===== config.mk =====
export PLATFORM = ihp-sg13g2
export DESIGN_NAME = coffee_dispense_ctrl
export DESIGN_NICKNAME = d
export VERILOG_FILES = /design/src/rtl/coffee_vend_pkg.sv /design/src/rtl/change_coin_gen.sv /design/src/rtl/coffee_dispense_ctrl.sv
export SDC_FILE = /design/constraint.sdc
export NUM_CORES = 1
export LEC_CHECK = 0
export BUFFER_PORTS_ARGS = -buffer_cell sg13g2_buf_2
export CAP_MARGIN = 40
export CORE_MARGIN = 22
export CORE_UTILIZATION = 55
export CTS_CLUSTER_DIAMETER = 60
export CTS_CLUSTER_SIZE = 6
export DETAILED_ROUTE_END_ITERATION = 12
export PLACE_DENSITY = 0.8
export SLEW_MARGIN = 0
export SYNTH_ARGS = -nofsm -noshare
export SYNTH_HDL_FRONTEND = slang
export SYNTH_SLANG_ARGS = --single-unit

===== constraint.sdc =====
create_clock -name clk -period 1.1 [get_ports clk]
set_input_delay 0.22 -clock clk [delete_from_list [all_inputs] [get_ports clk]]
set_output_delay 0.22 -clock clk [all_outputs]
set_load 0.02 [all_outputs]

===== src/rtl/coffee_vend_pkg.sv =====
// Shared types and constants for the coffee dispense back end.
// Latency: n/a (declarations only).
// Backpressure: n/a.
package coffee_vend_pkg;

  localparam int         AMT_W     = 6;      // change amount, rupees
  localparam int         STOCK_W   = 3;      // cup stock counter
  localparam int         COINS_W   = 4;      // up to floor(63/5) = 12 coins
  localparam int         COIN_VAL  = 5;      // rupees per change coin
  localparam logic [1:0] VEND_CODE = 2'b01;  // coffee code meaning "vend"

  typedef enum logic [2:0] {
    S_IDLE,
    S_CUP,
    S_BREW,
    S_POUR,
    S_CHANGE,
    S_DONE
  } state_t;

  // Whole coins owed; the sub-coin remainder is simply not paid out.
  function automatic logic [COINS_W-1:0] coin_count(input logic [AMT_W-1:0] amt);
    return COINS_W'(amt / AMT_W'(COIN_VAL));
  endfunction

endpackage


===== src/rtl/change_coin_gen.sv =====
// Change coin ejector: one change_coin pulse per slot of COIN_GAP cycles.
// Latency: first coin is driven the cycle after start; fin marks the last cycle.
// Backpressure: none; start must only be pulsed while idle.
//
// Ports:
//   clk, rst      clock and synchronous active-high reset
//   start         one-cycle pulse, loads coins
//   coins[3:0]    number of coins to eject (0 gives a single idle cycle)
//   change_coin   registered coin pulse
//   fin           high during the final cycle of the sequence
module change_coin_gen
  import coffee_vend_pkg::*;
#(
  parameter int COIN_GAP = 2
) (
  input  logic               clk,
  input  logic               rst,
  input  logic               start,
  input  logic [COINS_W-1:0] coins,
  output logic               change_coin,
  output logic               fin
);

  localparam int GAP_W = $clog2(COIN_GAP);

  logic               active;
  logic [COINS_W-1:0] rem;  // coins still to eject after the current slot
  logic [GAP_W-1:0]   gap;  // cycles left in the current slot after this one

  // Sequence ends once the last slot has run out; a zero-coin request
  // therefore finishes in its first cycle.
  assign fin = active && (rem == '0) && (gap == '0);

  always_ff @(posedge clk) begin
    if (rst) begin
      active      <= 1'b0;
      rem         <= '0;
      gap         <= '0;
      change_coin <= 1'b0;
    end else if (start) begin
      active <= 1'b1;
      if (coins != '0) begin
        change_coin <= 1'b1;
        rem         <= coins - COINS_W'(1);
        gap         <= GAP_W'(COIN_GAP - 1);
      end else begin
        change_coin <= 1'b0;
        rem         <= '0;
        gap         <= '0;
      end
    end else if (active) begin
      if (gap != '0) begin
        change_coin <= 1'b0;
        gap         <= gap - GAP_W'(1);
      end else if (rem != '0) begin
        change_coin <= 1'b1;
        rem         <= rem - COINS_W'(1);
        gap         <= GAP_W'(COIN_GAP - 1);
      end else begin
        change_coin <= 1'b0;
        active      <= 1'b0;
      end
    end else begin
      change_coin <= 1'b0;
    end
  end

endmodule


===== src/rtl/coffee_dispense_ctrl.sv =====
// Dispense sequencer: cup, brew, pour, optional change, with cup stock and a one-deep request queue.
// Latency: CUP_CYC+BREW_CYC+POUR_CYC(+max(1,coins*COIN_GAP) with change)+1 cycles from acceptance to done.
// Backpressure: none; one extra request is queued while busy, further ones pulse req_drop.
//
// Optional feature: define CHANGE_RETURN_EN to add the CHANGE state and coin ejector;
// without it POUR goes straight to DONE, change_coin is 0 and balance is ignored.
//
// Ports:
//   clk, rst                    clock, synchronous active-high reset
//   coffee[1:0], balance[5:0]   vend request (2'b01, edge detected) and change owed
//   cup_drop, brew_on, pour_on  registered actuators, never overlapping
//   change_coin                 one pulse per Rs5 coin
//   busy, done                  not idle / one-cycle completion pulse
//   reject, req_drop            refused for empty stock / lost to a full queue
//   stock[2:0], out_of_stock    cups remaining / stock == 0
module coffee_dispense_ctrl
  import coffee_vend_pkg::*;
#(
  parameter int CUP_CYC  = 4,
  parameter int BREW_CYC = 16,
  parameter int POUR_CYC = 8,
  parameter int COIN_GAP = 2,
  parameter int STOCK    = 7
) (
  input  logic               clk,
  input  logic               rst,
  input  logic [1:0]         coffee,
  input  logic [AMT_W-1:0]   balance,
  output logic               cup_drop,
  output logic               brew_on,
  output logic               pour_on,
  output logic               change_coin,
  output logic               busy,
  output logic               done,
  output logic               reject,
  output logic               req_drop,
  output logic [STOCK_W-1:0] stock,
  output logic               out_of_stock
);

  localparam int MAX_CYC = (CUP_CYC > BREW_CYC) ?
                           ((CUP_CYC > POUR_CYC) ? CUP_CYC : POUR_CYC) :
                           ((BREW_CYC > POUR_CYC) ? BREW_CYC : POUR_CYC);
  localparam int CNT_W   = $clog2(MAX_CYC + 1);

  state_t           state;
  logic [CNT_W-1:0] cnt;       // shared phase timer, counts down to 0
  logic [1:0]       coffee_q;
  logic             pend;
  logic             req;

  // A held vend level produces one request only.
  assign req          = (coffee == VEND_CODE) && (coffee_q != VEND_CODE);
  assign busy         = (state != S_IDLE);
  assign out_of_stock = (stock == '0);

`ifdef CHANGE_RETURN_EN
  logic [AMT_W-1:0] bal_q;
  logic [AMT_W-1:0] pend_bal;
  logic             coin_start;
  logic             coin_fin;

  // Load the ejector on the last POUR cycle so the first coin coincides
  // with the first CHANGE cycle.
  assign coin_start = (state == S_POUR) && (cnt == '0);

  change_coin_gen #(
    .COIN_GAP(COIN_GAP)
  ) u_change_coin_gen (
    .clk        (clk),
    .rst        (rst),
    .start      (coin_start),
    .coins      (coin_count(bal_q)),
    .change_coin(change_coin),
    .fin        (coin_fin)
  );
`else
  logic unused_balance;
  assign unused_balance = ^balance;
  assign change_coin    = 1'b0;
`endif

  always_ff @(posedge clk) begin
    if (rst) begin
      state    <= S_IDLE;
      cnt      <= '0;
      coffee_q <= 2'b00;
      pend     <= 1'b0;
      stock    <= STOCK_W'(STOCK);
      cup_drop <= 1'b0;
      brew_on  <= 1'b0;
      pour_on  <= 1'b0;
      done     <= 1'b0;
      reject   <= 1'b0;
      req_drop <= 1'b0;
`ifdef CHANGE_RETURN_EN
      bal_q    <= '0;
      pend_bal <= '0;
`endif
    end else begin
      coffee_q <= coffee;
      done     <= 1'b0;
      reject   <= 1'b0;
      req_drop <= 1'b0;

      // Requests while busy (DONE included) go to the one-deep queue.
      if (req && (state != S_IDLE)) begin
        if (!pend) begin
          pend <= 1'b1;
`ifdef CHANGE_RETURN_EN
          pend_bal <= balance;
`endif
        end else begin
          req_drop <= 1'b1;
        end
      end

      case (state)
        S_IDLE: begin
          if (req) begin
            if (stock != '0) begin
              stock    <= stock - STOCK_W'(1);
              state    <= S_CUP;
              cup_drop <= 1'b1;
              cnt      <= CNT_W'(CUP_CYC - 1);
`ifdef CHANGE_RETURN_EN
              bal_q    <= balance;
`endif
            end else begin
              reject <= 1'b1;
            end
          end
        end
        S_CUP: begin
          if (cnt == '0) begin
            cup_drop <= 1'b0;
            brew_on  <= 1'b1;
            cnt      <= CNT_W'(BREW_CYC - 1);
            state    <= S_BREW;
          end else begin
            cnt <= cnt - CNT_W'(1);
          end
        end
        S_BREW: begin
          if (cnt == '0) begin
            brew_on <= 1'b0;
            pour_on <= 1'b1;
            cnt     <= CNT_W'(POUR_CYC - 1);
            state   <= S_POUR;
          end else begin
            cnt <= cnt - CNT_W'(1);
          end
        end
        S_POUR: begin
          if (cnt == '0) begin
            pour_on <= 1'b0;
`ifdef CHANGE_RETURN_EN
            state   <= S_CHANGE;
`else
            state   <= S_DONE;
            done    <= 1'b1;
`endif
          end else begin
            cnt <= cnt - CNT_W'(1);
          end
        end
`ifdef CHANGE_RETURN_EN
        S_CHANGE: begin
          if (coin_fin) begin
            state <= S_DONE;
            done  <= 1'b1;
          end
        end
`endif
        S_DONE: begin
          // A queued request starts straight away, with no IDLE gap.
          if (pend && (stock != '0)) begin
            pend     <= 1'b0;
            stock    <= stock - STOCK_W'(1);
            state    <= S_CUP;
            cup_drop <= 1'b1;
            cnt      <= CNT_W'(CUP_CYC - 1);
`ifdef CHANGE_RETURN_EN
            bal_q    <= pend_bal;
`endif
          end else if (pend) begin
            pend   <= 1'b0;
            reject <= 1'b1;
            state  <= S_IDLE;
          end else begin
            state <= S_IDLE;
          end
        end
        default: state <= S_IDLE;
      endcase
    end
  end

endmodule


[Word-level counts from Yosys, hierarchy flattened]
Cells that the tools add are included.
Operators by class
  bitwise operators: 2
  multiplexer cells: 36
  eq/ne operators: 13
  reduce and logical (&&, ||, !) cells: 21
  $add $sub $neg: 2
Operator list (count)
  two-way mux 5 bit: 6
  one-hot mux 5 bit (5 select lines): 1
  two-way mux 3 bit: 8
  two-way mux 1 bit: 15
  one-hot mux 3 bit (5 select lines): 1
  AND reduction 5 bit: 3
  != test 2 bit (second input constant): 7
  nonzero test 3 bit: 3
  equality test 3 x 2 -> 1 bit (second input constant): 2
  logical NOT 3 bit: 2
  one-hot mux 1 bit (2 select lines): 3
  one-hot mux 3 bit (2 select lines): 1
  AND reduction 3 bit: 2
  nonzero test 2 bit: 3
  logical NOT 5 bit: 1
  nonzero test 5 bit: 1
  subtractor 5 x 1 -> 5 bit (second input constant): 1
  AND reduction 4 bit: 1
  OR reduction 2 bit: 2
  equality test 3 x 1 -> 1 bit (second input constant): 1
  equality test 3 bit (second input constant): 1
  logical AND 1 bit: 3
  one-hot mux 1 bit (3 select lines): 1
  subtractor 3 x 1 -> 3 bit (second input constant): 1
  other kinds (3): 4
Word-level totals
  output and inout bits: 12
  bits of input ports: 10
  word-level logic and storage cells: 85
  flip-flop bits (word level): 20

[Logic depth before layout (Yosys ltp)]
Gate-level depths: netlist (run 1).
  depth in word-level cells: 7
  mapped depth: 6
  gate-level depth less buffers: 5

[Worst setup path before layout (run 1)]
Ideal clock, no wire load.
  path kind: reg2reg
  from: reg state[2]
  to: reg stock[2]
  arrival time: 0.821 ns
  clock period less this slack: 0.940 ns
  setup slack: 0.160 ns
  stages on the path, launching flop included: 6
  buffers on the path: 1
  required time: 0.981 ns
  cells stage by stage: dfrbpq_1 -> buf_16 -> nand3_1 -> nand3b_1 -> a21o_1 -> a21o_1
On the way
  longest elaborated chain between the ends: 3
  elaborated cells on any way between the ends: 8
  those cells by class: eq/ne (4); mux (1); reduce/logical (3)
RTL lines
  from (decl): line coffee_dispense_ctrl.sv:46  | state_t state;
  from (signal assigned): line coffee_dispense_ctrl.sv:85  | state <= S_IDLE;
  from (signal assigned): line coffee_dispense_ctrl.sv:123  | state <= S_CUP;
  from (signal assigned): line coffee_dispense_ctrl.sv:139  | state <= S_BREW;
  equality test 3 bit / logical NOT 3 bit (equally long branches): line coffee_dispense_ctrl.sv:118  | case (state)
  != test 2 bit (no source line) / nonzero test 2 bit (equally long branches)
  AND reduction 4 bit (no source line)
  to (signal assigned): line coffee_dispense_ctrl.sv:89  | stock <= STOCK_W'(STOCK);
  to (signal assigned): line coffee_dispense_ctrl.sv:122  | stock <= stock - STOCK_W'(1);
  to (signal assigned): line coffee_dispense_ctrl.sv:179  | stock <= stock - STOCK_W'(1);
  to (decl): line coffee_dispense_ctrl.sv:37  | output logic [STOCK_W-1:0] stock,
Parallel ways exist; a longest one is shown, timed or not.
A chain may end at the register's enable or synchronous reset.

[Worst setup path in the final report (run 1)]
  from: reg cnt[0]
  to: reg brew_on
On the way
  longest elaborated chain between the ends: 3
  elaborated cells on any way between the ends: 4
  those cells by class: eq/ne (2); reduce/logical (2)
RTL lines
  from (decl): line coffee_dispense_ctrl.sv:47  | logic [CNT_W-1:0] cnt;
  from (signal assigned): line coffee_dispense_ctrl.sv:125  | cnt <= CNT_W'(CUP_CYC - 1);
  from (signal assigned): line coffee_dispense_ctrl.sv:138  | cnt <= CNT_W'(BREW_CYC - 1);
  from (signal assigned): line coffee_dispense_ctrl.sv:141  | cnt <= cnt - CNT_W'(1);
  logical NOT 5 bit *: line coffee_dispense_ctrl.sv:135, coffee_dispense_ctrl.sv:145
  != test 2 bit (no source line)
  AND reduction 3 bit (no source line) *
  to (signal assigned): line coffee_dispense_ctrl.sv:91  | brew_on <= 1'b0;
  to (signal assigned): line coffee_dispense_ctrl.sv:137  | brew_on <= 1'b1;
  to (signal assigned): line coffee_dispense_ctrl.sv:146  | brew_on <= 1'b0;
  to (decl): line coffee_dispense_ctrl.sv:30  | output logic brew_on,
Mark *: on every way between the ends. The rest lies on a longest branch, timed or not.

==> results.py, run 1 <==
metrics = {
    "run_status": {
        "status": "finished clean",
    },
    "worst_setup_path": {
        "worstPathRequired_ns": 1.17,
        "path_class": "flip-flop to flip-flop",
        "arrival_ns": 1.11,
        "critPathMaxFanout": 8,
        "end_kind": "flip-flop",
        "start_kind": "flip-flop",
    },
    "timing": {
        "slew_violations": 0,
        "drv_fanout": 0,
        "setup_viol": 0,
        "max-slew-margin-rel": 0.916,
        "fin_hold_ws_ns": 0.177,
        "tns_ns": 0,
        "fin_crit_ns": 1.04,
        "skew_ns": 0.00606,
        "finalHoldViolations": 0,
        "setup_ws_ns": 0.0566,
        "grt_setup_unrepaired": "false",
        "tightest_slew_ns": 0.211,
        "timing.fmax_ghz": 0.958,
        "fin_crit_sh": 0.949,
    },
    "final_layout": {
        "final_nets": 193,
        "post-route-util": 0.648,
        "design_area_um2": 2470,
        "drive_above_1_share": 0.182,
        "syn_to_final_growth_pct": 12.4,
        "diodes": 0,
    },
    "floorplanning": {
        "pin_count": 22,
        "std_cell_rows": 16,
        "coreArea_um2": 3800,
        "die_w_um": 107,
        "initial_utilization": 0.577,
        "die-height_um": 107,
        "tap_cells": 0,
        "dieArea_um2": 11500,
    },
    "global_routing": {
        "grt_util_all_layers": 0.0503,
        "grt_overflow": 0,
        "grt_pass1_vias": 1047,
        "grt_max_degree": 9,
        "grt_pass1_wl_mm": 6.15,
        "grt_antenna_before_repair": 0,
    },
    "power": {
        "vdd_drop_max_uv": 6970,
        "leakagePower_uw": 0.0938,
        "p_per_area_nw_per_um2": 991,
    },
    "place": {
        "port_buffers": 14,
        "pre_cts_slack_ns": 0.0580,
        "gp_congestion": 0.493,
        "hpwl_mm": 2.96,
        "post_dp_cell_area_um2": 2390,
    },
    "drt": {
        "wl_per_cell_um": 20.8,
        "vias": 1054,
        "wl_metal4_um": 179,
        "wl_metal2_mm": 2.00,
        "dr.pass1.iters": 4,
        "drt_iter0_drc": 90,
        "drcViolationCount": 0,
        "detail_route.vias_per_cell": 5.82,
        "wl_metal3_mm": 1.58,
        "drt_wl_total_mm": 3.76,
        "antenna_left": 0,
    },
    "cts": {
        "clk_pin_slew_ns": 0.06,
        "clockBufferDepth": 2,
        "postCtsHoldBufs": 0,
        "clk_latency_ns": 0.19,
        "cts-root-buf": "buf_2",
        "clock_sinks": 20,
        "cts_made_buffers": 5,
        "cts_tree": "built",
        "htree_levels": 2,
    },
    "synthesis": {
        "yosysWarnings": 1,
        "ys_types": 32,
        "synth_commonest_cells": "dfrbpq_1 (20), inv_1 (14), nand3_1 (12), o21ai_1 (12), nor2_1 (9)",
        "synth.most_common_cell": "dfrbpq_1",
        "avgSynthCellArea_um2": 16.1,
        "synth_cells": 136,
        "ys_ff_latch": 20,
        "syn_area_um2": 2190,
        "synthTopCellsByArea": "dfrbpq_1 (45%), nand3_1 (5.0%), o21ai_1 (5.0%), buf_16 (4.1%), inv_1 (3.5%)",
        "synth_area_leader_cell": "dfrbpq_1",
        "synth_flop_cell": "dfrbpq_1",
        "synth_seq_area_share": 0.447,
        "synth_top_area_frac": 0.447,
    },
    "flow_run": {
        "cap_viol_max_count": 0,
    },
    "min_path": {
        "min_path_type": "input port to flip-flop",
    },
}
## cell type report
type,count,area [µm²]
inverter,14,76.2
timing repair buffer,28,229
multi-input combinational,93,978
fill,195,1340
clock buffer,5,45.4
sequential,20,985
tie,21,152
## where the power goes
part | internal [µW] | switching (µW) | total, µW
combinational | 419 | 502 | 922
sequential | 1170 | 117 | 1280
clock | 90.3 | 147 | 238
total | 1680 | 767 | 2440
## worst paths after layout
path	end	slack, ns	cells after the start	from
setup reg to reg	brew_on	0.06	4	cnt[0]
setup / recovery	brew_on	0.06	4	cnt[0]
hold / removal	coffee_q[0]	0.18	2	coffee[0]
hold reg to reg	cup_drop	0.32	2	cup_drop
## cell families after synthesis
kind of cell,share of synthesized area
multiplexers,0.0165
flip-flops,0.447
buffers and inverters,0.103
XOR/XNOR,0.00662
AND/OR/NAND/NOR,0.297
AO/OA/AOI/OAI,0.123
other,0.00662
## per-layer routing
| layer | track usage | share of wire |
|---|---|---|
| Metal5 | 0 | 0 |
| Metal3 | 0.0711 | 0.42 |
| Metal2 | 0.139 | 0.53 |
| Metal4 | 0 | 0.048 |
## cells in the final DEF (no fill, tap or decap), types with 2 or more instances in the layout
cell type / netlist / layout
buf_2: 0 / 19
nand2_1: 5 / 5
or3_1: 3 / 2
nor2_1: 9 / 9
nor3_2: 3 / 3
or2_2: 2 / 2
a21oi_1: 5 / 5
dfrbpq_2: 0 / 3
a21o_1: 4 / 4
nor4_1: 2 / 2
nand3b_1: 4 / 4
a221oi_1: 3 / 3
and3_1: 2 / 2
inv_1: 14 / 14
nand4_1: 6 / 6
nor2b_2: 3 / 4
or2_1: 2 / 2
tiehi: 1 / 20
nand2b_1: 2 / 2
nand3_1: 12 / 12
a22oi_1: 2 / 2
mux2_1: 2 / 2
nor3_1: 2 / 2
nor2b_1: 5 / 4
buf_1: 3 / 14
o21ai_1: 12 / 12
dfrbpq_1: 20 / 17
## through the flow
| stage | std cells | total power [µW] |
|---|---|---|
| detailed placement | 173 | 2180 |
| global placement | 173 | 2140 |
| global route | 181 | 2580 |
| floorplan | 155 | 2040 |
| finish | 181 | 2440 |
| CTS | 178 | 2420 |
## sequential cells by signal, indices dropped and copies added (netlist names)
register	count
reject	1
state	3
pour_on	1
stock	3
coffee_q	2
req_drop	1
cnt	5
pend	1
brew_on	1
cup_drop	1
done	1
## what timing repair did
action / in CTS / in global routing
endpoints found under the setup margin: 0 / 5
gates resized for setup: 0 / 5
setup buffers: 0 / 3
## critical path, cell delays in order (launching register included)
cell	delay (ns)
dfrbpq_1	0.25
or3_1	0.18
nor3_2	0.18
mux2_1	0.21
a21oi_1	0.09
(Power assumes the default switching activity.)
==> run 2: changes to the inputs <==
--- a/config.mk
+++ b/config.mk
@@ -13,6 +13,7 @@
 export CTS_CLUSTER_SIZE = 6
 export DETAILED_ROUTE_END_ITERATION = 12
 export PLACE_DENSITY = 0.8
+export SETUP_SLACK_MARGIN = 0.1
 export SLEW_MARGIN = 0
 export SYNTH_ARGS = -nofsm -noshare
 export SYNTH_HDL_FRONTEND = slang
==> run 2 against run 1 <==
Worst hold slack better by 0.0048 ns. Fmax rose by 6.6%. Clock-buffer cell count did not move. Sequential share of layout area shrank 3.0 points. Core utilization grew 6.1 points. First-iteration DRC count increased by 31%. Largest cell class unchanged.
==> results.py, run 2 (synthesis results as in run 1) <==
metrics = {
    "drt": {
        "drcViolationCount": 0,
        "detail_route.vias_per_cell": 5.77,
        "vias": 1183,
        "drt_iter0_drc": 118,
        "dr.pass1.iters": 4,
        "drt_wl_total_mm": 4.34,
        "wl_per_cell_um": 21.1,
        "antenna_left": 0,
    },
    "worst_setup_path": {
        "timing.rr.end": "cnt[3]",
        "start_kind": "flip-flop",
        "end_kind": "primary output",
        "worstPathRequired_ns": 0.88,
        "cp-startpoint": "stock[1]",
        "critPathMaxFanout": 5,
        "arrival_ns": 0.76,
        "r2r_cells": 5,
        "rr_startpoint": "state[2]",
        "crit_path_end": "out_of_stock",
        "path_class": "flip-flop to primary output",
        "rrSetupSlack_ns": 0.13,
    },
    "cts": {
        "clock_sinks": 20,
        "clk_pin_slew_ns": 0.06,
        "clk_latency_ns": 0.19,
        "postCtsHoldBufs": 0,
        "cts-root-buf": "buf_2",
        "cts_made_buffers": 5,
        "htree_levels": 2,
        "cts_tree": "built",
        "clockBufferDepth": 2,
    },
    "place": {
        "post_dp_cell_area_um2": 2390,
        "pre_cts_slack_ns": 0.0580,
        "port_buffers": 14,
        "gp_congestion": 0.493,
        "hpwl_mm": 2.96,
        "placed_cells": 173,
    },
    "timing": {
        "fin_crit_ns": 0.979,
        "fin_crit_sh": 0.890,
        "max-slew-margin-rel": 0.918,
        "setup_ws_ns": 0.121,
        "finalHoldViolations": 0,
        "slew_violations": 0,
        "setup_viol": 0,
        "grt_setup_unrepaired": "true",
        "tightest_slew_ns": 0.207,
        "skew_ns": 0.00572,
        "timing.fmax_ghz": 1.02,
        "drv_fanout": 0,
        "tns_ns": 0,
    },
    "final_layout": {
        "final_common_cell": "buf_1",
        "design_area_um2": 2700,
        "largestRegisters": "cnt x5, state x3, stock x3",
        "most-common-layout-cells": "buf_1 (37), tiehi (20), buf_2 (18)",
        "syn_to_final_growth_pct": 23.0,
        "instances_no_fill": 205,
        "largest_register": "cnt",
        "diodes": 0,
        "largest_reg_flops": 5,
        "drive_above_1_share": 0.220,
        "final_nets": 217,
    },
    "power": {
        "vdd_drop_max_uv": 7650,
        "leakagePower_uw": 0.0867,
        "p_per_area_nw_per_um2": 1000,
        "total_power_uw": 2700,
    },
    "floorplanning": {
        "initial_utilization": 0.577,
        "pin_count": 22,
        "std_cell_rows": 16,
        "dieArea_um2": 11500,
        "die_w_um": 107,
        "die-height_um": 107,
        "tap_cells": 0,
        "coreArea_um2": 3800,
    },
    "flow_run": {
        "cap_viol_max_count": 0,
    },
    "global_routing": {
        "grt_antenna_before_repair": 0,
        "grt_pass1_wl_mm": 6.21,
        "grt_max_degree": 9,
        "grt_util_all_layers": 0.0507,
        "grt_pass1_vias": 1059,
        "grt_overflow": 0,
    },
    "min_path": {
        "hold_depth": 2,
        "min_path_type": "input port to flip-flop",
    },
    "run_status": {
        "status": "finished clean",
    },
}
run 2: metrics by stage:
stage | hold slack, ns | utilization
after CTS | 0.170 | 0.653
after global placement | 0.291 | 0.628
after detailed placement | 0.302 | 0.628
after floorplan | 0.277 | -
after global routing | 0.153 | 0.709
final | 0.182 | 0.709
run 2: worst max-delay path, stage by stage, from the launching register on:
cell,delay [ns]
dfrbpq_2,0.21
or3_2,0.22
inv_2,0.06
buf_8,0.08
run 2: cell type report:
class | instances | area, µm²
multi-input cells | 93 | 987
repair buffers | 52 | 434
inverters | 14 | 83.5
clock buffers | 5 | 45.4
fillers | 168 | 1100
flip-flops and latches | 20 | 996
tie cells | 21 | 152
run 2: repair_timing:
action / 4_1_cts / 5_1_grt
gates cloned: 0 / 0
pin swaps: 2 / 10
setup buffers: 5 / 22
gates resized for setup: 6 / 14
endpoints found under the setup margin: 9 / 13
run 2: worst min-delay path by stage:
stage,startpoint,slack (ns),endpoint
after floorplan,cnt[4],0.28,cnt[4]
after global placement,cup_drop,0.29,cup_drop
after detailed placement,cup_drop,0.30,cup_drop
after CTS,coffee[0],0.17,coffee_q[0]
after global routing,coffee[0],0.15,coffee_q[0]
final,coffee[0],0.18,coffee_q[0]
run 2: routing by layer:
metal | routed length [µm] | share of wire | vias to the layer above | global-route usage
Metal5 | 27 | 0.0062 | - | 0
Metal4 | 371 | 0.086 | 3 | 0.00132
Metal3 | 1650 | 0.38 | 62 | 0.0721
Metal2 | 2290 | 0.53 | 514 | 0.138
Metal1 | - | - | 604 | -
run 2: power by group:
group / total (µW) / switching [µW] / internal (µW)
logic: 1190 / 622 / 563
registers: 1270 / 96.4 / 1180
clock network: 238 / 148 / 90.4
total: 2700 / 867 / 1830
==> run 3: changes to the inputs <==
--- a/config.mk
+++ b/config.mk
@@ -12,7 +12,7 @@
 export CTS_CLUSTER_DIAMETER = 60
 export CTS_CLUSTER_SIZE = 6
 export DETAILED_ROUTE_END_ITERATION = 12
-export PLACE_DENSITY = 0.8
+export PLACE_DENSITY = 0.79
 export SETUP_SLACK_MARGIN = 0.1
 export SLEW_MARGIN = 0
 export SYNTH_ARGS = -nofsm -noshare
==> run 3 against run 2 <==
Core utilization is 0.14 points higher. Clock-buffer cell count did not move. Sequential share of layout area decreased by 0.21 points. Worst setup slack worse by 0.046 ns. Combinational power about the same. Register-to-register slack worse by 0.06 ns.
==> results.py, run 3 (synthesis results as in run 1) <==
metrics = {
    "worst_setup_path": {
        "path_class": "flip-flop to primary output",
        "critPathMaxFanout": 3,
        "cp-startpoint": "state[0]",
        "cpMaxStageDelayCell": "dfrbpq_2",
        "critPathTopFamily": "buffers and inverters",
        "worstPathRequired_ns": 0.88,
        "rr_startpoint": "state[1]",
        "arrival_ns": 0.81,
        "path_cells": "buf_2 > nor3_2 > buf_2 > inv_2 > buf_8",
        "cp_common_cell": "buf_2",
        "critical_path_buf_inv_count": 4,
        "end_kind": "primary output",
        "start_kind": "flip-flop",
        "slowest_delay_ns": 0.21,
    },
    "drt": {
        "antenna_left": 0,
        "drt_iter0_drc": 110,
        "wl_per_cell_um": 20.9,
        "drt_wl_total_mm": 4.28,
        "dr.pass1.iters": 4,
        "drcViolationCount": 0,
        "vias": 1174,
        "detail_route.vias_per_cell": 5.73,
    },
    "floorplanning": {
        "pin_count": 22,
        "dieArea_um2": 11500,
        "std_cell_rows": 16,
        "initial_utilization": 0.577,
        "tap_cells": 0,
        "coreArea_um2": 3800,
        "die-height_um": 107,
        "die_w_um": 107,
    },
    "final_layout": {
        "diodes": 0,
        "largest_reg_flops": 5,
        "final_nets": 217,
        "drive_above_1_share": 0.244,
        "final_common_cell": "buf_1",
        "most-common-layout-cells": "buf_1 (29), buf_2 (26), tiehi (20)",
        "fill_cells": 189,
        "syn_to_final_growth_pct": 23.2,
        "largest_register": "cnt",
        "largestRegisters": "cnt x5, state x3, stock x3",
    },
    "cts": {
        "cts_tree": "built",
        "cts-root-buf": "buf_2",
        "cts_made_buffers": 5,
        "postCtsHoldBufs": 0,
        "clk_latency_ns": 0.19,
        "clock_sinks": 20,
        "clockBufferDepth": 2,
        "htree_levels": 2,
        "clk_pin_slew_ns": 0.06,
    },
    "timing": {
        "tightest_slew_ns": 0.224,
        "tns_ns": 0,
        "max-slew-margin-rel": 0.911,
        "setup_viol": 0,
        "drv_fanout": 0,
        "skew_ns": 0.00644,
        "timing.fmax_ghz": 0.976,
        "slew_violations": 0,
        "grt_setup_unrepaired": "true",
        "setup_ws_ns": 0.0749,
        "finalHoldViolations": 0,
        "fin_crit_sh": 0.932,
        "fin_hold_ws_ns": 0.180,
        "fin_crit_ns": 1.03,
    },
    "min_path": {
        "min_path_type": "input port to flip-flop",
        "hold_start": "coffee[0]",
    },
    "global_routing": {
        "grt_pass1_vias": 1091,
        "grt_util_all_layers": 0.0546,
        "grt_overflow": 0,
        "grt_pass1_wl_mm": 6.74,
        "grt_antenna_before_repair": 0,
        "grt_max_degree": 9,
    },
    "run_status": {
        "status": "finished clean",
    },
    "place": {
        "pre_cts_slack_ns": 0.0823,
        "hpwl_mm": 2.93,
        "gp_congestion": 0.490,
        "port_buffers": 14,
    },
    "power": {
        "vdd_drop_max_uv": 9530,
        "leakagePower_uw": 0.0815,
        "total_power_uw": 2690,
        "p_per_area_nw_per_um2": 994,
    },
    "flow_run": {
        "cap_viol_max_count": 0,
    },
}
==> run 3: cell count changes in the layout (fill, tap and decap cells not counted), moves of 2 or more <==
cell and change:
buf_1 -8, buf_2 +8, dfrbpq_1 +2, dfrbpq_2 -2
==> run 3: cell type report <==
| cell class | count | area (µm²) | share of cell area |
|---|---|---|---|
| Clock buffer | 5 | 45.4 | 0.0168 |
| Sequential cell | 20 | 992 | 0.367 |
| Timing Repair Buffer | 52 | 448 | 0.166 |
| Multi-Input combinational cell | 93 | 982 | 0.363 |
| Tie cell | 21 | 152 | 0.0564 |
| Inverter | 14 | 83.5 | 0.0309 |
==> run 3: layer usage <==
| layer | global-route usage | up-vias | wire (µm) | share of wire |
|---|---|---|---|---|
| Metal1 | - | 603 | - | - |
| Metal2 | 0.150 | 523 | 2360 | 0.55 |
| Metal3 | 0.0783 | 48 | 1710 | 0.40 |
| Metal4 | 0 | 0 | 204 | 0.048 |
| Metal5 | 0 | - | 0 | 0 |
==> run 3: metrics by stage <==
stage | util | std cells | cell area (µm²)
after detailed placement | 0.626 | 172 | 2380
final | 0.711 | 205 | 2700
after global placement | 0.626 | 172 | 2380
after CTS | 0.672 | 190 | 2560
after floorplan | - | 155 | 2330
after global routing | 0.711 | 205 | 2700
==> run 3: path summary, 6_finish.rpt <==
check / endpoint / depth (start not counted) / slack [ns]
hold reg to reg: cup_drop / 2 / 0.32
hold / removal: coffee_q[0] / 2 / 0.18
setup / recovery: busy / 5 / 0.07
setup reg to reg: cnt[0] / 5 / 0.07
==> run 3: repair_timing <==
action | CTS | global route
pin swaps | 6 | 11
setup endpoints to repair | 8 | 16
setup buffers | 13 | 15
resized for setup | 11 | 12
==> run 3: report_power, final <==
group / switching [µW] / internal (µW)
clock: 150 / 90.5
combinational: 594 / 577
sequential: 102 / 1170
total: 846 / 1840
==> run 3: worst register-to-register path, stage by stage, from the launching register on <==
cell and delay (ns):
dfrbpq_2 0.23, buf_2 0.13, nor2b_2 0.10, nand3_1 0.19, and3_1 0.14, o21ai_1 0.09
